$ cat src/rtl/gan_pkg.sv
// gan_pkg
//   Shared definitions for the GAN job sequencer slice.
//   - FSM state encoding (IDLE, RUN, HOLD) as plain 2-bit localparams
//   - N_INPUT: number of latent inputs carried per job
//   - Default geometry: DEF_N_PIX, DEF_N_LAYER, DEF_STAGE_L
//   - cnt_width(): counter width for a modulus, never less than 1 bit
package gan_pkg;

    localparam logic [1:0] IDLE = 2'd0;
    localparam logic [1:0] RUN  = 2'd1;
    localparam logic [1:0] HOLD = 2'd2;

    localparam int N_INPUT     = 2;
    localparam int DEF_N_PIX   = 9;
    localparam int DEF_N_LAYER = 4;
    localparam int DEF_STAGE_L = 5;

    function automatic int cnt_width(input int n);
        return (n > 1) ? $clog2(n) : 1;
    endfunction

endpackage

$ cat src/rtl/gan_stage_counter.sv
// gan_stage_counter
//   Nested stage/layer counter. The stage counter runs 0..STAGE_L-1 and the
//   layer counter advances each time the stage counter wraps. At the final
//   terminal count (last stage of last layer) both counters hold, so neither
//   ever exceeds its terminal value.
// Ports
//   clk, rst    : clock, synchronous active-high reset
//   clr         : synchronous clear of both counters (wins over en)
//   en          : advance by one stage
//   stage_last  : stage counter is at STAGE_L-1
//   layer_last  : layer counter is at N_LAYER-1
//   layer_cnt   : current layer
module gan_stage_counter
    import gan_pkg::*;
#(
    parameter int N_LAYER = DEF_N_LAYER,
    parameter int STAGE_L = DEF_STAGE_L,
    parameter int LW      = cnt_width(N_LAYER)
) (
    input  logic          clk,
    input  logic          rst,
    input  logic          clr,
    input  logic          en,
    output logic          stage_last,
    output logic          layer_last,
    output logic [LW-1:0] layer_cnt
);

    localparam int SW = cnt_width(STAGE_L);
    localparam logic [SW-1:0] STAGE_MAX = SW'(STAGE_L - 1);
    localparam logic [LW-1:0] LAYER_MAX = LW'(N_LAYER - 1);

    logic [SW-1:0] stage_cnt;

    assign stage_last = (stage_cnt == STAGE_MAX);
    assign layer_last = (layer_cnt == LAYER_MAX);

    always_ff @(posedge clk) begin
        if (rst || clr) begin
            stage_cnt <= '0;
            layer_cnt <= '0;
        end else if (en && !(stage_last && layer_last)) begin
            if (stage_last) begin
                stage_cnt <= '0;
                layer_cnt <= layer_cnt + 1'b1;
            end else begin
                stage_cnt <= stage_cnt + 1'b1;
            end
        end
    end

endmodule

$ cat src/rtl/gan_job_sequencer.sv
// gan_job_sequencer
//   Job-level sequencer for the generator -> discriminator chain. Accepts one
//   job (two latent inputs and a bank choice), presents the registered inputs
//   and bank selects to the datapath for N_LAYER*STAGE_L cycles, then captures
//   disc_y and holds it until the consumer takes it.
//
//   Handshake: a transfer happens on every clock edge where valid && ready,
//   on both the input (in_valid/in_ready) and output (out_valid/out_ready)
//   side. Offered data is sampled only on the transfer edge. in_ready is
//   combinational: high in IDLE, or in HOLD while out_ready is high, which lets
//   a new job start on the same edge the previous result leaves.
//
// Ports
//   clk, rst            : clock, synchronous active-high reset
//   in_valid/in_ready   : job handshake; in_1, in_2 latent inputs, in_choice
//                         bit0 weight bank, bit1 bias bank
//   a_1, a_2            : registered latent inputs to the generator
//   w_sel, b_sel        : per-layer weight/bias bank selects
//   disc_y              : discriminator output from the datapath
//   out_valid/out_ready : result handshake; out_y captured score
//   busy                : FSM in RUN
//   layer_idx           : layer in flight (0 in IDLE, N_LAYER-1 in HOLD)
//   gen_finish          : generator results valid for the current job
//   disc_finish         : same as out_valid
//   state_dbg           : raw FSM state (IDLE/RUN/HOLD encoding from gan_pkg)
//   gen_pix, pix_out    : only with GAN_PIXEL_CAPTURE_EN defined; pix_out
//                         samples gen_pix on the edge gen_finish rises
module gan_job_sequencer
    import gan_pkg::*;
#(
    parameter int WIDTH      = 32,
    parameter int N_LAYER    = DEF_N_LAYER,
    parameter int GEN_LAYERS = 2,
    parameter int STAGE_L    = DEF_STAGE_L,
    parameter int N_PIX      = DEF_N_PIX
) (
    input  logic                         clk,
    input  logic                         rst,
    input  logic                         in_valid,
    output logic                         in_ready,
    input  logic [WIDTH-1:0]             in_1,
    input  logic [WIDTH-1:0]             in_2,
    input  logic [1:0]                   in_choice,
    output logic [WIDTH-1:0]             a_1,
    output logic [WIDTH-1:0]             a_2,
    output logic [N_LAYER-1:0]           w_sel,
    output logic [N_LAYER-1:0]           b_sel,
    input  logic [WIDTH-1:0]             disc_y,
    output logic                         out_valid,
    input  logic                         out_ready,
    output logic [WIDTH-1:0]             out_y,
    output logic                         busy,
    output logic [$clog2(N_LAYER)-1:0]   layer_idx,
    output logic                         gen_finish,
    output logic                         disc_finish,
    output logic [1:0]                   state_dbg
`ifdef GAN_PIXEL_CAPTURE_EN
    ,
    input  logic [N_PIX*WIDTH-1:0]       gen_pix,
    output logic [N_PIX*WIDTH-1:0]       pix_out
`endif
);

    localparam int LW = $clog2(N_LAYER);
    // Layer index just before the first discriminator layer; its last stage
    // is the point where the generator output becomes complete.
    localparam logic [LW-1:0] GEN_PRE = LW'(GEN_LAYERS - 1);

    if (GEN_LAYERS < 1 || GEN_LAYERS >= N_LAYER || STAGE_L < 1 || N_PIX < 1)
    begin : g_param_check
        $error("gan_job_sequencer: illegal parameter combination");
    end

    logic [1:0]       state;
    logic [1:0]       state_nxt;
    logic             in_acc;
    logic             out_acc;
    logic             done;
    logic             gen_set;
    logic             stage_last;
    logic             layer_last;
    logic [LW-1:0]    layer_cnt;

    logic [WIDTH-1:0]   a_q [N_INPUT];
    logic [N_LAYER-1:0] w_sel_q;
    logic [N_LAYER-1:0] b_sel_q;
    logic [WIDTH-1:0]   out_y_q;
    logic               gen_q;

    assign in_ready = (state == IDLE) || ((state == HOLD) && out_ready);
    assign in_acc   = in_valid && in_ready;
    assign out_acc  = (state == HOLD) && out_ready;
    assign done     = (state == RUN) && stage_last && layer_last;
    assign gen_set  = (state == RUN) && stage_last && (layer_cnt == GEN_PRE);

    gan_stage_counter #(
        .N_LAYER (N_LAYER),
        .STAGE_L (STAGE_L),
        .LW      (LW)
    ) u_cnt (
        .clk        (clk),
        .rst        (rst),
        // Clearing on any output accept returns layer_idx to 0 in IDLE and
        // restarts the schedule for a back-to-back job.
        .clr        (in_acc || out_acc),
        .en         ((state == RUN) && !done),
        .stage_last (stage_last),
        .layer_last (layer_last),
        .layer_cnt  (layer_cnt)
    );

    always_comb begin
        state_nxt = state;
        case (state)
            IDLE: if (in_acc) state_nxt = RUN;
            RUN:  if (done) state_nxt = HOLD;
            HOLD: if (out_acc) state_nxt = in_acc ? RUN : IDLE;
            default: state_nxt = IDLE;
        endcase
    end

    always_ff @(posedge clk) begin
        if (rst) begin
            state   <= IDLE;
            a_q[0]  <= '0;
            a_q[1]  <= '0;
            w_sel_q <= '0;
            b_sel_q <= '0;
            out_y_q <= '0;
            gen_q   <= 1'b0;
        end else begin
            state <= state_nxt;
            if (in_acc) begin
                a_q[0]  <= in_1;
                a_q[1]  <= in_2;
                w_sel_q <= {N_LAYER{in_choice[0]}};
                b_sel_q <= {N_LAYER{in_choice[1]}};
            end
            if (done) begin
                out_y_q <= disc_y;
            end
            // gen_set only occurs in RUN, so it never collides with a clear.
            if (in_acc || out_acc) begin
                gen_q <= 1'b0;
            end else if (gen_set) begin
                gen_q <= 1'b1;
            end
        end
    end

`ifdef GAN_PIXEL_CAPTURE_EN
    logic [N_PIX*WIDTH-1:0] pix_q;

    always_ff @(posedge clk) begin
        if (rst) begin
            pix_q <= '0;
        end else if (gen_set) begin
            pix_q <= gen_pix;
        end
    end

    assign pix_out = pix_q;
`endif

    assign a_1         = a_q[0];
    assign a_2         = a_q[1];
    assign w_sel       = w_sel_q;
    assign b_sel       = b_sel_q;
    assign out_y       = out_y_q;
    assign out_valid   = (state == HOLD);
    assign disc_finish = (state == HOLD);
    assign busy        = (state == RUN);
    assign layer_idx   = layer_cnt;
    assign gen_finish  = gen_q;
    assign state_dbg   = state;

endmodule

$ cat config.mk
export PLATFORM = ihp-sg13g2
export DESIGN_NAME = gan_job_sequencer
export DESIGN_NICKNAME = d
export VERILOG_FILES = /design/src/rtl/gan_pkg.sv /design/src/rtl/gan_stage_counter.sv /design/src/rtl/gan_job_sequencer.sv
export SDC_FILE = /design/constraint.sdc
export NUM_CORES = 1
export LEC_CHECK = 0
export BUFFER_PORTS_ARGS = -buffer_cell sg13g2_buf_4
export CAP_MARGIN = 10
export CELL_PAD_IN_SITES_DETAIL_PLACEMENT = 0
export CELL_PAD_IN_SITES_GLOBAL_PLACEMENT = 2
export CORE_UTILIZATION = 32
export DETAILED_ROUTE_END_ITERATION = 7
export PLACE_DENSITY = 0.92
export SYNTH_ARGS = -nofsm -noshare
export SYNTH_HDL_FRONTEND = slang
export SYNTH_SLANG_ARGS = --single-unit
$ cat constraint.sdc
create_clock -name clk -period 2.7 [get_ports clk]
set_clock_uncertainty 0.2 [all_clocks]
set_input_delay 0 -clock clk [delete_from_list [all_inputs] [get_ports clk]]
set_output_delay 0 -clock clk [all_outputs]
set_load 0.1 [all_outputs]
After elaboration in Yosys (flattened, before gate mapping)
Memory sizes are Yosys's and may differ from the RTL's.
Cells that the tools add are included.
{"block": "word_totals", "input_bits": 102, "n_memories": 1, "ramBits": 64, "word_cells": 50, "output_inout_bits": 113, "register_bits": 42}
{"block": "op_classes", "n_bitwise": 2, "muxes": 13, "n_eq_ne": 8, "reduce_logical": 17, "addsub": 2}
{"name": "a_q", "depth": 2, "word_bits": 32, "rd": 2, "rd_clocked_by_memory_dff": 0, "wr": 2, "line": "gan_job_sequencer.sv:84", "rtl": "logic [WIDTH-1:0] a_q [N_INPUT];"}
{"cell": "$mux W32", "n": 2}
{"cell": "$logic_and A1 B1 Y1", "n": 8}
{"cell": "$mux W1", "n": 6}
{"cell": "$mux W2", "n": 3}
{"cell": "$pmux W2 S3", "n": 1}
{"cell": "$eq A2 B1 Y1 const B", "n": 2}
{"cell": "$eq A2 B2 Y1 const B", "n": 2}
{"cell": "$ne A2 B1 Y1 const B", "n": 2}
{"cell": "$add A3 B1 Y3 const B", "n": 1}
{"cell": "$eq A3 B3 Y1 const B", "n": 1}
{"cell": "$logic_or A1 B1 Y1", "n": 3}
{"cell": "$mux W3", "n": 1}
{"cell": "$reduce_and A3 Y1", "n": 1}
{"cell": "$add A2 B1 Y2 const B", "n": 1}
{"cell": "$logic_not A1 Y1", "n": 2}
{"cell": "$logic_not A2 Y1", "n": 1}
{"cell": "$ne A2 B2 Y1 const B", "n": 1}
{"cell": "$or A1 B1 Y1", "n": 2}
{"cell": "$reduce_and A2 Y1", "n": 1}
{"cell": "$reduce_or A2 Y1", "n": 1}

Depth between registers and ports, before layout
{"block": "depth", "depth_word": 8, "mapped_depth": 7, "ltp_nobuf": 5}

Modules after synthesis
A second synthesis with hierarchy kept.
{"block": "unflattened", "cells_unflattened": 505, "hier_area_um2": 8703.6}
{"mod": "gan_job_sequencer", "cells_each": 475, "seq_area_each_um2": 4947.9, "n_inst": 1, "area_each_um2": 8224.6}
{"mod": "gan_stage_counter", "cells_each": 30, "seq_area_each_um2": 244.9, "n_inst": 1, "area_each_um2": 479.0}

Least setup slack after synthesis
OpenSTA, ideal clock, no wires.
{"block": "synth_timing", "path_type": "reg-to-reg", "startpoint": "register state[1] (netlist: state_dbg[1])", "endpoint": "memory a_q[0][23]", "setup_ps": 123, "slack_ps": 554, "synth_period_minus_slack_ps": 2146, "arrival_time_ps": 1823, "n_path_buf": 3, "t_required_ps": 2377, "path_stages_with_launch": 8, "cell_sequence": "dfrbpq_1 nor2b_1 nor2_1 a21o_1 buf_1 buf_4 buf_4 o21ai_1"}
{"element": "from (decl)", "line": "gan_job_sequencer.sv:74", "rtl": "logic [1:0] state;"}
{"element": "from (signal assigned)", "line": "gan_job_sequencer.sv:132", "rtl": "state <= state_nxt;"}
{"element": "to (decl)", "line": "gan_job_sequencer.sv:84"}

Worst setup path in the final report
{"block": "layout_timing", "startpoint": "register state[1] (netlist: state_dbg[1])", "endpoint": "register out_y_q[16] (netlist: out_y[16])"}
{"block": "layout_between", "elab_chain_cells": 3}
{"element": "$eq A2 B1 Y1", "line": "gan_job_sequencer.sv:93", "rtl": "assign done = (state == RUN) && stage_last && layer_last;"}
{"element": "$logic_and A1 B1 Y1 (2 in a row)", "line": "gan_job_sequencer.sv:93"}
{"element": "to (signal assigned)", "line": "gan_job_sequencer.sv:140", "rtl": "out_y_q <= disc_y;"}
{"element": "to (decl)", "line": "gan_job_sequencer.sv:87", "rtl": "logic [WIDTH-1:0] out_y_q;"}
No other way between the ends.
A chain may end at the register's enable or synchronous reset.

==> metrics <==
DR WL/cell 22.5 um; Final nets 1058; Clock Pin Slew Worst Setup and Hold Paths 30 ps; first-pass GRT wire length 33300 um; worst-case clock buffer depth 2; Top-Level Pins 215; design area 15000 um^2; post-synth top area cell dfrbpq_1; unrepaired setup endpoints after global routing false; Netlist cell types 25; Cells after Synth 479; Vias/cell 4.60; leakage 754 nW; cts hold-fix bufs 139; CP Data Required Time 2680 ps; Yosys top cell area share 0.636; layout cell share with drive strength beyond 1 0.245; Setup crit start kind flip-flop; H-Tree Depth 4; most frequent cell after synthesis nand2_1; top sig layer Metal4; TritonCTS buffer count 17; initial antenna violation count 0; Fmax achieved 0.497 GHz; GRT overflow 0; post-CTS setup buffers 0; n_diodes 0; Area growth syn-to-layout 83.6%; Clk Latency, worst-skew pair 300 ps; Chip Width 195 um; CTS tree built; Seq/Total Area, Yosys 0.636; Layout fillers 1249; Yosys Warn Count 1; routed wire length 21600 um; power per cell area 284 nW/um^2; Slew HR 0.850; top cells by count, synth 133 x nand2_1, 106 x dfrbpq_1, 71 x inv_1; Final Non-Filler Cells 960; CTS Root Cell buf_8; CP max FO 8; max-fanout violation count 1; largest net degree at the start of global routing 17; ys flop type dfrbpq_1; DP Wirelength 16400 um; Peak VDD IR 0.00640 V; Initial Util 0.330; Pre-antenna DRT Iters 4; # Taps 0; post-CTS sizing 0; worst-margin pin slew 375 ps; placed cells 798; drt drc 0; Period Utilization, post-route 0.745; Critical Path End Type flip-flop; Avg Synthesized Cell Area 17.0 um^2; dpl ws 1030 ps; Worst Hold Class in2reg; CP Class reg2reg; failing checks max-fanout violations; endpoints failing setup 0; total power 4.25 mW; status finished with violations; Routed Antenna Nets 0; Post-Syn Area 8160 um^2; GPL Wtd Cong 0.589; Die H 195 um; crit path DAT 1990 ps; multi-input logic area 2210 um^2; post-route minimum period 2010 ps; Metal3 routed WL 9640 um; die area 37900 um^2; CTS sink cnt 106; Hold Slack 31.2 ps; Port Buffers 214; total of max-cap violations 0; Initial DRC Count 135; Slew Viols, Final 0; top cells by area, synth dfrbpq_1 64%, nand2_1 12%, o21ai_1 7.4%, inv_1 4.7%, a21oi_1 4.2%; Synth Register Bits 106; Area after DPL 11900 um^2; Setup TNS 0 ps; core area 24700 um^2; DR vias 4418; Core Util, Final 0.607; gr usage total 0.0767; register area 5190 um^2; final hold violations 0; Cell Rows 41; Setup WS post-layout 689 ps; DR WL Metal4 279 um; Metal2 wire length 11700 um; vias in the first global route 4795
[per-layer routing]
layer / vias to the layer above / track usage
Metal4: 0 / 0
Metal5: - / 0
Metal3: 47 / 0.122
Metal2: 1943 / 0.192
Metal1: 2428 / -
[worst max-delay path, stage by stage, from the launching register on]
cell and delay (ps):
dfrbpq_1 220, nand2b_2 170, inv_2 90, and4_1 240, buf_1 190, buf_1 210, nand2_1 100, a21oi_1 100
dlygate4sd3_1 380
[sequential cells by signal, summed over array words and instances, names as in the netlist]
| register | flops |
|---|---|
| a_q | 64 |
| out_y | 32 |
| u_cnt.stage_cnt | 3 |
| state_dbg | 2 |
| u_cnt.layer_cnt | 2 |
| b_sel | 1 |
| gen_finish | 1 |
| w_sel | 1 |
[cell families after synthesis]
| group | Yosys count | synth area share |
|---|---|---|
| buffers and inverters | 106 | 0.0916 |
| multiplexers | 1 | 0.00222 |
| XOR/XNOR | 1 | 0.00178 |
| flip-flops | 106 | 0.636 |
| AND/OR/NAND/NOR | 158 | 0.149 |
| AO/OA/AOI/OAI | 106 | 0.118 |
| other | 1 | 0.000889 |
[area by class of cell]
| type | instances | area share |
|---|---|---|
| inverters | 72 | 0.0263 |
| flip-flops and latches | 106 | 0.347 |
| multi-input cells | 266 | 0.148 |
| clock buffers | 17 | 0.0500 |
| repair buffers | 387 | 0.376 |
| tie cells | 106 | 0.0514 |
| clock inverters | 6 | 0.00218 |
[where the power goes]
group | total (mW) | internal (mW) | switching (mW)
Combinational | 0.664 | 0.264 | 0.400
Clock | 1.34 | 0.893 | 0.448
Sequential | 2.24 | 2.21 | 0.0292
[final timing paths]
path,startpoint,end,slack (ps),cells after the start
hold reg to reg,out_y[20]$_SDFFE_PP0P_,out_y[20]$_SDFFE_PP0P_,90,2
hold / removal,in_valid,a_q[0][44]$_SDFFCE_PN0P_,30,4
setup reg to reg,state_dbg[1]$_SDFFE_PP0P_,out_y[16]$_SDFFE_PP0P_,690,8
setup / recovery,state_dbg[1]$_SDFFE_PP0P_,out_y[16]$_SDFFE_PP0P_,690,8
[cell usage in the layout, fill, tap and decap left out, drive strengths merged]
cell type / count
a21o: 1
a21oi: 38
and2: 1
and4: 2
buf: 265
dfrbpq: 106
dlygate4sd3: 139
inv: 78
mux2: 1
nand2: 133
nand2b: 2
nand4: 1
nor2: 7
nor2b: 4
nor3: 4
nor4: 3
o21ai: 67
or2: 1
tiehi: 106
xor2: 1
Note: power is estimated with default switching activity, not from simulation.
